**config.mk**
```make
export PLATFORM = asap7
export DESIGN_NAME = idelay_tap_calibrator
export DESIGN_NICKNAME = d
export VERILOG_FILES = /design/src/rtl/idelay_tap_calibrator.sv
export SDC_FILE = /design/constraint.sdc
export NUM_CORES = 1
export LEC_CHECK = 0
export ABC_CLOCK_PERIOD_IN_PS = 401
export CAP_MARGIN = 30
export CORE_UTILIZATION = 50
export CORNER = BC
export CTS_CLUSTER_DIAMETER = 8
export CTS_CLUSTER_SIZE = 14
export DETAILED_ROUTE_END_ITERATION = 12
export DONT_BUFFER_PORTS = 1
export GPL_ROUTABILITY_DRIVEN = 1
export PLACE_DENSITY_LB_ADDON = 0.2
export SYNTH_ARGS = -nofsm -noshare
export SYNTH_HDL_FRONTEND = slang
export SYNTH_SLANG_ARGS = --single-unit
```
**constraint.sdc**
```tcl
# times in ps, capacitances in fF
create_clock -name clk_i -period 401 [get_ports clk_i]
set_input_delay 20.05 -clock clk_i [delete_from_list [all_inputs] [get_ports clk_i]]
set_output_delay 20.05 -clock clk_i [all_outputs]
set_load 1 [all_outputs]
```
**src/rtl/idelay_tap_calibrator.sv**
```systemverilog
// Training controller for one IDELAYE2 used in VAR_LOAD mode.
// It waits for IDELAYCTRL RDY and then sweeps taps 0..31. At each tap it compares
// received words against a training pattern. Finally it loads the centre of the longest
// error-free tap window. If that window is shorter than MIN_WINDOW, it loads DEFAULT_TAP.
//
// Ports:
//   clk_i          clock (also drives IDELAYE2 C)
//   reset_ni       synchronous active-low reset
//   start_i        pulse: begin calibration (ignored while busy)
//   rdy_i          IDELAYCTRL RDY
//   sample_word_i  deserialised delayed data
//   sample_valid_i sample_word_i qualifier
//   delay_ld_o     IDELAYE2 LD, one-cycle pulse
//   delay_tap_o    IDELAYE2 CNTVALUEIN, holds the last loaded tap
//   busy_o         high from start acceptance until DONE/FAIL
//   cal_done_o     sticky success flag
//   cal_fail_o     sticky failure flag
//   best_tap_o     tap finally loaded
//   window_len_o   longest passing window length (0..32)
//
// All outputs are registered. The LD pulse and the new tap value appear in the cycle
// that follows the LOAD or CENTER state.
module idelay_tap_calibrator #(
   parameter int unsigned       WORD_W        = 8,
   parameter logic [WORD_W-1:0] TRAIN_PATTERN = 8'hB4,
   parameter int unsigned       SETTLE_CYC    = 16,
   parameter int unsigned       SAMPLE_WORDS  = 64,
   parameter int unsigned       MIN_WINDOW    = 4,
   parameter logic [4:0]        DEFAULT_TAP   = 5'd2
) (
   input  logic              clk_i,
   input  logic              reset_ni,
   input  logic              start_i,
   input  logic              rdy_i,
   input  logic [WORD_W-1:0] sample_word_i,
   input  logic              sample_valid_i,
   output logic              delay_ld_o,
   output logic [4:0]        delay_tap_o,
   output logic              busy_o,
   output logic              cal_done_o,
   output logic              cal_fail_o,
   output logic [4:0]        best_tap_o,
   output logic [5:0]        window_len_o
);

   typedef enum logic [3:0] {
      StIdle, StWaitRdy, StLoad, StSettle, StCheck, StEval, StCenter, StDone, StFail
   } state_e;

   state_e      state_q;
   logic [15:0] cnt_q;
   logic [4:0]  tap_q;
   logic        fail_q;
   logic [5:0]  cur_len_q, best_len_q;
   logic [4:0]  cur_start_q, best_start_q;
   logic        delay_ld_q, busy_q, cal_done_q, cal_fail_q;
   logic [4:0]  delay_tap_q, best_tap_q;
   logic [5:0]  window_len_q;

   // Run-length update for the tap just checked.
   logic       tap_pass;
   logic [5:0] new_len;
   logic [4:0] new_start;
   logic [5:0] centre;
   logic       sweeping;

   always_comb begin
      tap_pass  = ~fail_q;
      new_len   = tap_pass ? cur_len_q + 6'd1 : 6'd0;
      new_start = (tap_pass && cur_len_q == 6'd0) ? tap_q : cur_start_q;
      centre    = {1'b0, best_start_q} + ((best_len_q - 6'd1) >> 1);
      sweeping  = (state_q == StLoad) || (state_q == StSettle) ||
                  (state_q == StCheck) || (state_q == StEval);
   end

   always_ff @(posedge clk_i) begin
      if (!reset_ni) begin
         state_q      <= StIdle;
         cnt_q        <= '0;
         tap_q        <= '0;
         fail_q       <= 1'b0;
         cur_len_q    <= '0;
         cur_start_q  <= '0;
         best_len_q   <= '0;
         best_start_q <= '0;
         delay_ld_q   <= 1'b0;
         delay_tap_q  <= DEFAULT_TAP;
         busy_q       <= 1'b0;
         cal_done_q   <= 1'b0;
         cal_fail_q   <= 1'b0;
         best_tap_q   <= DEFAULT_TAP;
         window_len_q <= '0;
      end else begin
         delay_ld_q <= 1'b0;
         if (sweeping && !rdy_i) begin
            // Losing RDY invalidates every tap measured so far, so the sweep restarts.
            state_q      <= StWaitRdy;
            cnt_q        <= '0;
            tap_q        <= '0;
            cur_len_q    <= '0;
            cur_start_q  <= '0;
            best_len_q   <= '0;
            best_start_q <= '0;
         end else begin
            unique case (state_q)
               StIdle: begin
                  if (start_i) begin
                     state_q      <= StWaitRdy;
                     busy_q       <= 1'b1;
                     cal_done_q   <= 1'b0;
                     cal_fail_q   <= 1'b0;
                     window_len_q <= '0;
                     cnt_q        <= '0;
                     tap_q        <= '0;
                     cur_len_q    <= '0;
                     cur_start_q  <= '0;
                     best_len_q   <= '0;
                     best_start_q <= '0;
                  end
               end
               StWaitRdy: begin
                  if (rdy_i) state_q <= StLoad;
               end
               StLoad: begin
                  delay_ld_q  <= 1'b1;
                  delay_tap_q <= tap_q;
                  fail_q      <= 1'b0;
                  cnt_q       <= '0;
                  state_q     <= StSettle;
               end
               StSettle: begin
                  if (cnt_q == 16'(SETTLE_CYC - 1)) begin
                     cnt_q   <= '0;
                     state_q <= StCheck;
                  end else begin
                     cnt_q <= cnt_q + 16'd1;
                  end
               end
               StCheck: begin
                  if (sample_valid_i) begin
                     if (sample_word_i != TRAIN_PATTERN) fail_q <= 1'b1;
                     if (cnt_q == 16'(SAMPLE_WORDS - 1)) begin
                        cnt_q   <= '0;
                        state_q <= StEval;
                     end else begin
                        cnt_q <= cnt_q + 16'd1;
                     end
                  end
               end
               StEval: begin
                  cur_len_q   <= new_len;
                  cur_start_q <= new_start;
                  // Strict compare: the first of equally long windows is kept.
                  if (new_len > best_len_q) begin
                     best_len_q   <= new_len;
                     best_start_q <= new_start;
                  end
                  if (tap_q == 5'd31) begin
                     state_q <= StCenter;
                  end else begin
                     tap_q   <= tap_q + 5'd1;
                     state_q <= StLoad;
                  end
               end
               StCenter: begin
                  delay_ld_q   <= 1'b1;
                  busy_q       <= 1'b0;
                  window_len_q <= best_len_q;
                  if (best_len_q >= 6'(MIN_WINDOW)) begin
                     best_tap_q  <= centre[4:0];
                     delay_tap_q <= centre[4:0];
                     cal_done_q  <= 1'b1;
                     state_q     <= StDone;
                  end else begin
                     best_tap_q  <= DEFAULT_TAP;
                     delay_tap_q <= DEFAULT_TAP;
                     cal_fail_q  <= 1'b1;
                     state_q     <= StFail;
                  end
               end
               StDone, StFail: state_q <= StIdle;
               default:        state_q <= StIdle;
            endcase
         end
      end
   end

   assign delay_ld_o   = delay_ld_q;
   assign delay_tap_o  = delay_tap_q;
   assign busy_o       = busy_q;
   assign cal_done_o   = cal_done_q;
   assign cal_fail_o   = cal_fail_q;
   assign best_tap_o   = best_tap_q;
   assign window_len_o = window_len_q;

endmodule
```
==> flow_results.xml, run 1 <==
<?xml version="1.0" encoding="UTF-8"?>
<metrics>
  <group name="outcome">
    <metric name="run_status" unit="">finished, final reports clean</metric>
  </group>
  <group name="synthesis">
    <metric name="sequential_cell_area_fraction_in_the_yosys_report" unit="">0.346</metric>
    <metric name="leading_cell_type_by_number_of_instances_after_synthesis" unit="">DFFHQNx1</metric>
    <metric name="synth_commonest_cells" unit="">DFFHQNx1, INVx1, AND2x2, XNOR2x2</metric>
    <metric name="syn_inst" unit="">450</metric>
    <metric name="mapped_avg_cell_area" unit="µm²">0.127</metric>
    <metric name="synth_largest_area_cell" unit="">DFFHQNx1</metric>
    <metric name="yosys_register_bits" unit="">68</metric>
    <metric name="postSynth.topFlopCell" unit="">DFFHQNx1</metric>
    <metric name="mappedNetlistArea" unit="µm²">57.3</metric>
    <metric name="synth_cell_types" unit="">38</metric>
    <metric name="synth.top_cells.by_area" unit="">DFFHQNx1, XNOR2x2, AND2x2</metric>
    <metric name="ys_async_sr_fraction" unit="">0</metric>
    <metric name="syn-num-nets" unit="">465</metric>
    <metric name="synth.top_cell.area_share" unit="">0.346</metric>
    <metric name="synth_warnings" unit="">1</metric>
  </group>
  <group name="cells_and_area">
    <metric name="nets" unit="">457</metric>
    <metric name="post_route_cells_drive_above_1_share" unit="">0.318</metric>
    <metric name="synthToLayoutAreaGrowth" unit="%">5.59</metric>
    <metric name="final-instance-count-excl-fill" unit="">524</metric>
    <metric name="antenna-diode-count" unit="">0</metric>
    <metric name="final_core_utilization" unit="">0.541</metric>
  </group>
  <group name="setup_path">
    <metric name="cpPeakStageDelay" unit="ps">71</metric>
    <metric name="crit_path_end_kind" unit="">flop</metric>
    <metric name="setup.worst_path.start_class" unit="">flop</metric>
    <metric name="crit_path_top_delay_cell" unit="">DFFHQNx1</metric>
    <metric name="critical_path.reg2reg.startpoint" unit="">state_q[1]</metric>
    <metric name="crit_path_cell_trace" unit="">INVx1 &gt; OR4x1 &gt; AO21x2 &gt; AOI211x1 &gt; OA31x2 &gt; AO32x2</metric>
    <metric name="timing.rr.end" unit="">best_len_q[2]</metric>
    <metric name="cp.arrival" unit="ps">311</metric>
    <metric name="total_number_of_cells_along_the_worst_setup_path" unit="">6</metric>
    <metric name="critPathBufInv" unit="">1</metric>
    <metric name="cp_top_family" unit="">compound AO/OA/AOI/OAI gates</metric>
    <metric name="worst_r2r_setup_slack" unit="ps">129</metric>
    <metric name="worst-path-max-fanout" unit="">14</metric>
    <metric name="reg2reg_depth" unit="">6</metric>
    <metric name="critPathRequiredTime" unit="ps">439</metric>
    <metric name="cp-startpoint" unit="">state_q[1]</metric>
    <metric name="critical_path_class" unit="">flop to flop</metric>
    <metric name="crit_path_end" unit="">best_len_q[2]</metric>
  </group>
  <group name="clock_tree">
    <metric name="clkLatencyLatePin" unit="ps">46</metric>
    <metric name="clock_buffer_count_from_cts" unit="">9</metric>
    <metric name="cts_tree" unit="">built</metric>
    <metric name="ctsLongestPathBuffers" unit="">2</metric>
    <metric name="ctsHtreeMaxLevel" unit="">3</metric>
    <metric name="ctsRootBufferMaster" unit="">BUFx4</metric>
    <metric name="numClockSinks" unit="">68</metric>
    <metric name="clk_pin_slew" unit="ps">17</metric>
  </group>
  <group name="detailed_routing">
    <metric name="num_vias" unit="">3810</metric>
    <metric name="drt_iter0_markers" unit="">78</metric>
    <metric name="firstDrtPassIters" unit="">4</metric>
    <metric name="wl_per_cell" unit="µm">1.96</metric>
    <metric name="avgViaCountPerCell" unit="">7.27</metric>
    <metric name="final_antenna_net_count" unit="">0</metric>
    <metric name="drc" unit="">0</metric>
    <metric name="total_wirelength_of_the_detailed_routed_design" unit="µm">1030</metric>
  </group>
  <group name="timing">
    <metric name="fin_worst_skew" unit="ps">2.57</metric>
    <metric name="timing.final.setup_violations" unit="">0</metric>
    <metric name="tightestPinTransition" unit="ps">105</metric>
    <metric name="slew_headroom" unit="">0.671</metric>
    <metric name="min_period" unit="ps">272</metric>
    <metric name="rsz0062_at_grt" unit="">no</metric>
    <metric name="final.period_utilization" unit="">0.679</metric>
    <metric name="final-max-slew-violation-count" unit="">0</metric>
    <metric name="final_hold_viol_count" unit="">0</metric>
    <metric name="totalNegativeSetupSlack" unit="ps">0</metric>
    <metric name="fmaxAchievable" unit="MHz">3670</metric>
  </group>
  <group name="placement">
    <metric name="detailedPlacementHpwl" unit="µm">752</metric>
    <metric name="dp.cells" unit="">505</metric>
    <metric name="numPortBuffers" unit="">0</metric>
    <metric name="globalplace.congestion" unit="">0.560</metric>
  </group>
  <group name="power_and_ir_drop">
    <metric name="power_switching" unit="mW">0.302</metric>
    <metric name="sequential_cell_fraction_of_total_power" unit="">0.370</metric>
    <metric name="power_density" unit="nW/µm²">14400</metric>
    <metric name="power.switching_fraction" unit="">0.348</metric>
    <metric name="internal_power_contribution" unit="mW">0.567</metric>
    <metric name="power.ir.vdd_worst" unit="V">0.00784</metric>
    <metric name="p_clk_frac" unit="">0.299</metric>
    <metric name="power.leakage" unit="nW">39.5</metric>
    <metric name="combinationalPowerShare" unit="">0.331</metric>
    <metric name="design_power_total" unit="mW">0.870</metric>
  </group>
  <group name="flow_run">
    <metric name="maxCapViolations" unit="">0</metric>
  </group>
  <group name="floorplanning">
    <metric name="top_level_ports" unit="">33</metric>
    <metric name="core_area" unit="µm²">112</metric>
    <metric name="core.rowCount" unit="">39</metric>
    <metric name="die_w" unit="µm">12.7</metric>
    <metric name="dieArea" unit="µm²">162</metric>
    <metric name="start_util" unit="">0.512</metric>
    <metric name="chipHeight" unit="µm">12.7</metric>
  </group>
  <group name="global_routing">
    <metric name="first_global_vias" unit="">3452</metric>
    <metric name="grt.overflow.total" unit="">0</metric>
    <metric name="gr-usage-all-layers" unit="">0.0785</metric>
    <metric name="grt_start_max_net_pins" unit="">27</metric>
    <metric name="grt_pass1_wl" unit="µm">1660</metric>
  </group>
  <group name="hold_path">
    <metric name="hold_path.class" unit="">primary input to flop</metric>
  </group>
</metrics>
## worst reg2reg max path, stage by stage, from the launching register on
cell and delay [ps]:
DFFHQNx1 71, INVx1 32, OR4x1 41, AO21x2 28, AOI211x1 33, OA31x2 37
AO32x2 24
## worst min path at each step
| stage | startpoint | endpoint | slack, ps | depth (start not counted) |
|---|---|---|---|---|
| floorplan | reset_ni | delay_tap_o[1] | 31 | 2 |
| global placement | reset_ni | best_tap_o[1] | 17 | 1 |
| detailed placement | reset_ni | best_tap_o[1] | 18 | 1 |
| CTS | rdy_i | fail_q | 5 | 3 |
| global route | rdy_i | fail_q | 6 | 3 |
| finish | rdy_i | fail_q | 7 | 3 |
## final cells by class
cell class | instances | area [µm²]
fill | 586 | 51.5
inverter | 63 | 2.76
timing repair buffer | 5 | 0.379
sequential | 68 | 19.8
multi-input combinational | 295 | 32.8
clock buffer | 15 | 2.49
tap | 78 | 2.27
## power groups by stage
stage	clock (mW)	sequential [mW]	combinational, mW
finish	0.260	0.321	0.288
detailed placement	0	0.331	0.286
global placement	0	0.330	0.285
floorplan	0	0.307	0.298
CTS	0.260	0.321	0.288
global route	0.267	0.323	0.302
## cells by family (layout without fill, tap and decap cells)
family                   count (synthesis)  in the layout  share of synthesized area
buffers and inverters                   87             83                     0.0819
flip-flops                              68             68                      0.346
XOR/XNOR                                28             28                     0.0786
AO/OA/AOI/OAI                           96             96                      0.208
AND/OR/NAND/NOR                        168            168                      0.276
adder cells (fa/ha/maj)                  3              3                    0.00941
## sequential cells by signal, indices dropped and copies added, names as in the netlist, 4 cells and up
| register | count |
|---|---|
| delay_tap_o | 5 |
| best_start_q | 5 |
| tap_q | 5 |
| state_q | 4 |
| cnt_q | 16 |
| best_tap_o | 5 |
| best_len_q | 6 |
| window_len_o | 6 |
| cur_start_q | 5 |
| cur_len_q | 6 |
## per-layer routing
metal	global-route usage	vias to the layer above	wire, µm
M7	0	-	0
M6	0	0	0
M5	0.0252	0	28
M4	0.0188	32	63
M3	0.154	155	510
M2	0.186	2087	423
M1	-	1536	-
## metrics by stage
step,instance area [µm²],hold WS [ps],worst slack (ps)
floorplan,57.3,31.0,148
global placement,57.8,17.5,131
detailed placement,57.8,17.6,128
CTS,60.6,5.20,131
global route,60.6,6.03,122
finish,60.6,6.85,129
## timing repair
item                                   4_1_cts  5_1_grt
gates resized for setup                      0        0
hold buffers                                 4        0
setup endpoints to repair                    0        0
endpoints found under the hold margin       27        0
setup buffers                                0        0
## cell usage in the layout, fill, tap and decap left out, types with 10 or more instances in the layout
cell,Yosys,routed
DFFHQNx1,68,68
INVx1,63,63
AND2x2,43,43
XNOR2x2,24,24
NOR2x1,23,23
NAND2x1,23,23
AND4x1,20,20
OA211x2,20,20
AND3x1,19,19
AO21x1,19,19
OR3x1,13,13
OA21x2,13,13
OR4x1,10,10
(Power assumes the default switching activity.)
==> run 2: changes to the inputs <==
--- a/config.mk
+++ b/config.mk
@@ -5,7 +5,7 @@
 export SDC_FILE = /design/constraint.sdc
 export NUM_CORES = 1
 export LEC_CHECK = 0
-export ABC_CLOCK_PERIOD_IN_PS = 401
+export ABC_CLOCK_PERIOD_IN_PS = 250
 export CAP_MARGIN = 30
 export CORE_UTILIZATION = 50
 export CORNER = BC
==> constraint.sdc (replaced) <==
# times in ps, capacitances in fF
create_clock -name clk_i -period 250 [get_ports clk_i]
set_input_delay 12.5 -clock clk_i [delete_from_list [all_inputs] [get_ports clk_i]]
set_output_delay 12.5 -clock clk_i [all_outputs]
set_load 1 [all_outputs]
==> run 2 against run 1 <==
Via count rose by 2.7%. Worst setup slack got worse by 120 ps. Power rose by 53%. Highest routed layer unchanged. Wire length rose by 1.9%.
==> flow_results.xml, run 2 (synthesis results as in run 1) <==
<?xml version="1.0" encoding="UTF-8"?>
<metrics>
  <group name="setup_path">
    <metric name="critPathRequiredTime" unit="ps">294</metric>
    <metric name="worst_r2r_setup_slack" unit="ps">9</metric>
    <metric name="worst-path-max-fanout" unit="">3</metric>
    <metric name="critical_path.reg2reg.startpoint" unit="">best_len_q[1]</metric>
    <metric name="crit_path_end_kind" unit="">flop</metric>
    <metric name="setup.worst_path.start_class" unit="">flop</metric>
    <metric name="timing.rr.end" unit="">best_tap_o[3]</metric>
    <metric name="reg2reg_depth" unit="">10</metric>
    <metric name="critical_path_class" unit="">flop to flop</metric>
    <metric name="cp.arrival" unit="ps">285</metric>
  </group>
  <group name="hold_path">
    <metric name="hold_path.class" unit="">primary input to flop</metric>
    <metric name="hp_start" unit="">rdy_i</metric>
    <metric name="hold_depth" unit="">3</metric>
    <metric name="hold-path-endpoint" unit="">fail_q</metric>
  </group>
  <group name="timing">
    <metric name="fin_worst_skew" unit="ps">3.12</metric>
    <metric name="totalNegativeSetupSlack" unit="ps">0</metric>
    <metric name="final-max-slew-violation-count" unit="">0</metric>
    <metric name="tightestPinTransition" unit="ps">91.2</metric>
    <metric name="min_period" unit="ps">241</metric>
    <metric name="rsz0062_at_grt" unit="">no</metric>
    <metric name="fmaxAchievable" unit="MHz">4150</metric>
    <metric name="final_hold_viol_count" unit="">0</metric>
    <metric name="slew_headroom" unit="">0.715</metric>
    <metric name="timing.final.setup_violations" unit="">0</metric>
    <metric name="final.period_utilization" unit="">0.964</metric>
  </group>
  <group name="detailed_routing">
    <metric name="total_wirelength_of_the_detailed_routed_design" unit="µm">1040</metric>
    <metric name="final_antenna_net_count" unit="">0</metric>
    <metric name="drt_iter0_markers" unit="">154</metric>
    <metric name="num_vias" unit="">3914</metric>
    <metric name="wl_m3" unit="µm">520</metric>
    <metric name="firstDrtPassIters" unit="">4</metric>
    <metric name="m4_wirelength" unit="µm">72</metric>
    <metric name="wl_per_cell" unit="µm">1.89</metric>
    <metric name="drt-m2-wl" unit="µm">425</metric>
    <metric name="avgViaCountPerCell" unit="">7.10</metric>
    <metric name="drc" unit="">0</metric>
  </group>
  <group name="floorplanning">
    <metric name="core.rowCount" unit="">39</metric>
    <metric name="start_util" unit="">0.512</metric>
    <metric name="core_area" unit="µm²">112</metric>
    <metric name="dieArea" unit="µm²">162</metric>
    <metric name="chipHeight" unit="µm">12.7</metric>
    <metric name="die_w" unit="µm">12.7</metric>
    <metric name="top_level_ports" unit="">33</metric>
  </group>
  <group name="power_and_ir_drop">
    <metric name="power.leakage" unit="nW">42.0</metric>
    <metric name="power.ir.vdd_worst" unit="V">0.00763</metric>
    <metric name="power_density" unit="nW/µm²">21500</metric>
  </group>
  <group name="clock_tree">
    <metric name="ctsLongestPathBuffers" unit="">2</metric>
    <metric name="clk_pin_slew" unit="ps">17</metric>
    <metric name="cts_resized" unit="">0</metric>
    <metric name="numClockSinks" unit="">68</metric>
    <metric name="cts_tree" unit="">built</metric>
    <metric name="clock_buffer_count_from_cts" unit="">9</metric>
    <metric name="clkLatencyLatePin" unit="ps">46</metric>
    <metric name="cts.repair_timing.setup_buffer_count" unit="">0</metric>
    <metric name="ctsRootBufferMaster" unit="">BUFx4</metric>
    <metric name="ctsHtreeMaxLevel" unit="">3</metric>
  </group>
  <group name="cells_and_area">
    <metric name="layout.cells.most_common" unit="">DFFHQNx1</metric>
    <metric name="final_core_utilization" unit="">0.555</metric>
    <metric name="most-common-layout-cells" unit="">DFFHQNx1, INVx1, AND2x2</metric>
    <metric name="nets" unit="">483</metric>
    <metric name="antenna-diode-count" unit="">0</metric>
    <metric name="synthToLayoutAreaGrowth" unit="%">8.44</metric>
    <metric name="post_route_cells_drive_above_1_share" unit="">0.357</metric>
    <metric name="largest_register_ff_count" unit="">16</metric>
    <metric name="register_ranked_first_by_flip_flop_count" unit="">cnt_q</metric>
    <metric name="final-instance-count-excl-fill" unit="">551</metric>
  </group>
  <group name="global_routing">
    <metric name="grt.overflow.total" unit="">0</metric>
    <metric name="grt_pass1_wl" unit="µm">1720</metric>
    <metric name="gr-usage-all-layers" unit="">0.0807</metric>
    <metric name="grt_start_max_net_pins" unit="">25</metric>
    <metric name="first_global_vias" unit="">3637</metric>
  </group>
  <group name="outcome">
    <metric name="run_status" unit="">finished, final reports clean</metric>
  </group>
  <group name="placement">
    <metric name="numPortBuffers" unit="">0</metric>
    <metric name="detailedPlacementHpwl" unit="µm">801</metric>
    <metric name="dp.cells" unit="">530</metric>
    <metric name="globalplace.congestion" unit="">0.554</metric>
  </group>
  <group name="flow_run">
    <metric name="maxCapViolations" unit="">0</metric>
  </group>
</metrics>
[run 2: cell types whose count changed in the layout (fill, tap and decap cells not counted)]
cell	delta
BUFx24	-2
INVx3	+3
BUFx6f	+2
BUFx3	+23
BUFx4f	-2
BUFx2	+3
[run 2: how the worst max path moves through the flow]
stage	start	endpoint
2_1_floorplan	best_len_q[1]	best_tap_o[3]
3_5_place_dp	best_len_q[1]	best_tap_o[3]
4_1_cts	best_len_q[1]	best_tap_o[3]
5_1_grt	best_len_q[1]	best_tap_o[3]
3_3_place_gp	best_len_q[1]	best_tap_o[3]
6_report	best_len_q[1]	best_tap_o[3]
[run 2: cell type report]
class	count	area [µm²]
Inverter	63	2.76
Tap cell	78	2.27
Sequential cell	68	19.8
Clock buffer	13	1.53
Clock inverter	3	0.219
Fill cell	581	49.8
Timing Repair Buffer	31	2.76
Multi-Input combinational cell	295	32.8
[run 2: worst max-delay path, cell delays in order (launching register included)]
cell,delay (ps)
DFFHQNx1,45
AND2x2,19
XNOR2x2,27
FAx1,17
INVx1,14
FAx1,20
XOR2x2,30
XNOR2x2,24
AND2x2,14
AO21x1,15
AND2x2,13
[run 2: repair_timing]
action	CTS	global route
hold buffers	5	0
endpoints found under the hold margin	33	0
endpoints found under the setup margin	0	0
[run 2: layer usage]
metal,up-vias,part of all wire,track usage
M7,-,0,0
M4,30,0.069,0.0200
M6,0,0,0
M5,0,0.024,0.0247
M1,1587,-,-
M3,173,0.50,0.164
M2,2124,0.41,0.185
[run 2: stage by stage]
stage                     power (mW)  setup slack [ps]  hold WS (ps)  cell area, µm²
after global placement          1.04              9.92          10.2            60.1
final                           1.33              9.07          3.57            62.2
after CTS                       1.34              7.70          2.41            62.2
after detailed placement        1.04              5.90          10.3            60.1
after floorplan                0.970             0.495          23.5            57.4
after global routing            1.38              1.19         0.322            62.2
[run 2: power breakdown]
part | switching, mW | total (mW) | internal [mW]
combinational | 0.317 | 0.537 | 0.220
sequential | 0.0282 | 0.489 | 0.461
clock | 0.153 | 0.308 | 0.156
==> run 3: changes to the inputs <==
--- a/config.mk
+++ b/config.mk
@@ -7,7 +7,7 @@
 export LEC_CHECK = 0
 export ABC_CLOCK_PERIOD_IN_PS = 250
 export CAP_MARGIN = 30
-export CORE_UTILIZATION = 50
+export CORE_UTILIZATION = 34
 export CORNER = BC
 export CTS_CLUSTER_DIAMETER = 8
 export CTS_CLUSTER_SIZE = 14
@@ -15,6 +15,7 @@
 export DONT_BUFFER_PORTS = 1
 export GPL_ROUTABILITY_DRIVEN = 1
 export PLACE_DENSITY_LB_ADDON = 0.2
+export SLEW_MARGIN = 20
 export SYNTH_ARGS = -nofsm -noshare
 export SYNTH_HDL_FRONTEND = slang
 export SYNTH_SLANG_ARGS = --single-unit
==> run 3 against run 2 <==
Critical path depth unchanged. Sequential power decreased by 2%. Non-clock buffer count rose by 2. Wire length increased by 7.4%. Highest routed layer unchanged. Sequential share of layout area is 0.24 points lower. Register-to-register slack about the same. Combinational power rose by 4%. Maximum frequency shrank 0.13%. Clock power fell by 4%. First-iteration DRC count down 14%. Largest power group unchanged. Design area is 0.77% higher. Sequential cell count unchanged.
==> flow_results.xml, run 3 (synthesis results as in run 1) <==
<?xml version="1.0" encoding="UTF-8"?>
<metrics>
  <group name="detailed_routing">
    <metric name="avgViaCountPerCell" unit="">6.81</metric>
    <metric name="wl_m3" unit="µm">559</metric>
    <metric name="num_vias" unit="">3862</metric>
    <metric name="m4_wirelength" unit="µm">74</metric>
    <metric name="total_wirelength_of_the_detailed_routed_design" unit="µm">1120</metric>
    <metric name="drt-m2-wl" unit="µm">452</metric>
    <metric name="firstDrtPassIters" unit="">3</metric>
    <metric name="routed.top_layer" unit="">M5</metric>
    <metric name="drt_iter0_markers" unit="">133</metric>
    <metric name="drc" unit="">0</metric>
    <metric name="final_antenna_net_count" unit="">0</metric>
    <metric name="wl_per_cell" unit="µm">1.98</metric>
  </group>
  <group name="power_and_ir_drop">
    <metric name="power_switching" unit="mW">0.494</metric>
    <metric name="internal_power_contribution" unit="mW">0.839</metric>
    <metric name="power.switching_fraction" unit="">0.371</metric>
    <metric name="power.leakage" unit="nW">42.0</metric>
    <metric name="combinationalPowerShare" unit="">0.417</metric>
    <metric name="sequential_cell_fraction_of_total_power" unit="">0.361</metric>
    <metric name="power_density" unit="nW/µm²">21300</metric>
    <metric name="power.ir.vdd_worst" unit="V">0.00379</metric>
    <metric name="p_clk_frac" unit="">0.222</metric>
  </group>
  <group name="clock_tree">
    <metric name="ctsHtreeMaxLevel" unit="">3</metric>
    <metric name="ctsLongestPathBuffers" unit="">2</metric>
    <metric name="numClockSinks" unit="">68</metric>
    <metric name="cts_tree" unit="">built</metric>
    <metric name="cts_resized" unit="">0</metric>
    <metric name="clock_buffer_count_from_cts" unit="">9</metric>
    <metric name="clkLatencyLatePin" unit="ps">47</metric>
    <metric name="ctsRootBufferMaster" unit="">BUFx4</metric>
    <metric name="clk_pin_slew" unit="ps">16</metric>
  </group>
  <group name="global_routing">
    <metric name="gr-usage-all-layers" unit="">0.0619</metric>
    <metric name="first_global_vias" unit="">3554</metric>
    <metric name="grt.overflow.total" unit="">0</metric>
    <metric name="grt_start_max_net_pins" unit="">25</metric>
    <metric name="grt_pass1_wl" unit="µm">1770</metric>
  </group>
  <group name="cells_and_area">
    <metric name="register_ranked_first_by_flip_flop_count" unit="">cnt_q</metric>
    <metric name="nets" unit="">485</metric>
    <metric name="final-instance-count-excl-fill" unit="">567</metric>
    <metric name="antenna-diode-count" unit="">0</metric>
    <metric name="post_route_cells_drive_above_1_share" unit="">0.357</metric>
    <metric name="synthToLayoutAreaGrowth" unit="%">9.28</metric>
    <metric name="most-common-layout-cells" unit="">DFFHQNx1, INVx1, AND2x2</metric>
    <metric name="layout.cells.most_common" unit="">DFFHQNx1</metric>
    <metric name="largest_register_ff_count" unit="">16</metric>
    <metric name="filler_cell_count" unit="">788</metric>
  </group>
  <group name="timing">
    <metric name="slew_headroom" unit="">0.712</metric>
    <metric name="final.period_utilization" unit="">0.965</metric>
    <metric name="hold_slack" unit="ps">4.13</metric>
    <metric name="totalNegativeSetupSlack" unit="ps">0</metric>
    <metric name="fmaxAchievable" unit="MHz">4150</metric>
    <metric name="post-route-worst-setup-slack" unit="ps">8.75</metric>
    <metric name="fin_worst_skew" unit="ps">2.95</metric>
    <metric name="tightestPinTransition" unit="ps">92.2</metric>
    <metric name="final_hold_viol_count" unit="">0</metric>
    <metric name="timing.final.setup_violations" unit="">0</metric>
    <metric name="min_period" unit="ps">241</metric>
    <metric name="rsz0062_at_grt" unit="">no</metric>
    <metric name="final-max-slew-violation-count" unit="">0</metric>
  </group>
  <group name="setup_path">
    <metric name="setup.worst_path.start_class" unit="">flop</metric>
    <metric name="critical_path_class" unit="">flop to flop</metric>
    <metric name="critPathRequiredTime" unit="ps">294</metric>
    <metric name="worst-path-max-fanout" unit="">3</metric>
    <metric name="cp.arrival" unit="ps">286</metric>
    <metric name="cp_top_family" unit="">XOR/XNOR gates</metric>
    <metric name="critPathMostFrequentCell" unit="">AND2x2</metric>
    <metric name="crit_path_top_delay_cell" unit="">DFFHQNx1</metric>
    <metric name="cpPeakStageDelay" unit="ps">44</metric>
    <metric name="crit_path_cell_trace" unit="">AND2x2 &gt; XNOR2x2 &gt; FAx1 &gt; INVx1 &gt; FAx1 &gt; XOR2x2 &gt; XNOR2x2 &gt; AND2x2 &gt; AO21x1 &gt; AND2x2</metric>
    <metric name="crit_path_end_kind" unit="">flop</metric>
    <metric name="critPathBufInv" unit="">1</metric>
  </group>
  <group name="floorplanning">
    <metric name="top_level_ports" unit="">33</metric>
    <metric name="core_area" unit="µm²">164</metric>
    <metric name="dieArea" unit="µm²">225</metric>
    <metric name="die_w" unit="µm">15.0</metric>
    <metric name="start_util" unit="">0.349</metric>
    <metric name="chipHeight" unit="µm">15.0</metric>
    <metric name="core.rowCount" unit="">47</metric>
  </group>
  <group name="placement">
    <metric name="globalplace.congestion" unit="">0.554</metric>
    <metric name="preCtsSetupSlack" unit="ps">7.04</metric>
    <metric name="detailedPlacementHpwl" unit="µm">864</metric>
    <metric name="dp.cells" unit="">547</metric>
    <metric name="numPortBuffers" unit="">0</metric>
  </group>
  <group name="flow_run">
    <metric name="maxCapViolations" unit="">0</metric>
  </group>
  <group name="outcome">
    <metric name="run_status" unit="">finished, final reports clean</metric>
  </group>
  <group name="hold_path">
    <metric name="hold_path.class" unit="">primary input to flop</metric>
  </group>
</metrics>
[run 3: cell types whose count changed in the layout (fill, tap and decap cells not counted)]
| cell | delta |
|---|---|
| BUFx3 | +1 |
| BUFx2 | +1 |
| INVx3 | -2 |
[run 3: final timing paths]
path / startpoint / to / slack (ps) / depth (start not counted)
worst max-delay path: best_len_q[1] / best_tap_o[3] / 9 / 10
worst min-delay path: sample_valid_i / fail_q / 4 / 3
worst max register to register: best_len_q[1] / best_tap_o[3] / 9 / 10
worst min register to register: tap_q[4] / tap_q[4] / 45 / 1
[run 3: worst register-to-register path: stages, from the launching register on]
cell and delay (ps):
DFFHQNx1 44, AND2x2 19, XNOR2x2 27, FAx1 17, INVx1 15, FAx1 20
XOR2x2 30, XNOR2x2 24, AND2x2 14, AO21x1 16, AND2x2 14
[run 3: cell type report]
class / instances / area [µm²] / share of cell area
flip-flops and latches: 68 / 19.8 / 0.316
inverters: 63 / 2.76 / 0.0440
well taps: 94 / 2.74 / 0.0437
clock buffers: 13 / 1.53 / 0.0244
clock inverters: 1 / 0.0729 / 0.00116
multi-input cells: 295 / 32.8 / 0.524
repair buffers: 33 / 2.92 / 0.0465
[run 3: routing by layer]
| metal | track usage | vias up |
|---|---|---|
| M1 | - | 1590 |
| M2 | 0.133 | 2096 |
| M3 | 0.124 | 146 |
| M4 | 0.0199 | 30 |
| M5 | 0.0236 | 0 |
| M6 | 0 | 0 |
| M7 | 0 | - |
[run 3: through the flow]
stage / util / total power, mW / cell area (µm²)
after floorplan: - / 0.970 / 57.4
after global placement: 0.369 / 1.05 / 60.6
after detailed placement: 0.369 / 1.05 / 60.6
after CTS: 0.381 / 1.34 / 62.6
after global routing: 0.381 / 1.38 / 62.7
final: 0.381 / 1.33 / 62.7
[run 3: timing repair]
action | CTS | global route
hold endpoints to repair | 33 | 1
setup buffers | 0 | 0
hold buffers | 5 | 1
[run 3: power groups by stage]
stage          Sequential (mW)  Clock [mW]  Combinational (mW)
2_1_floorplan            0.492           0               0.478
3_3_place_gp             0.496           0               0.553
3_5_place_dp             0.496           0               0.554
4_1_cts                  0.481       0.302               0.558
5_1_grt                  0.482       0.314               0.582
6_report                 0.481       0.296               0.556
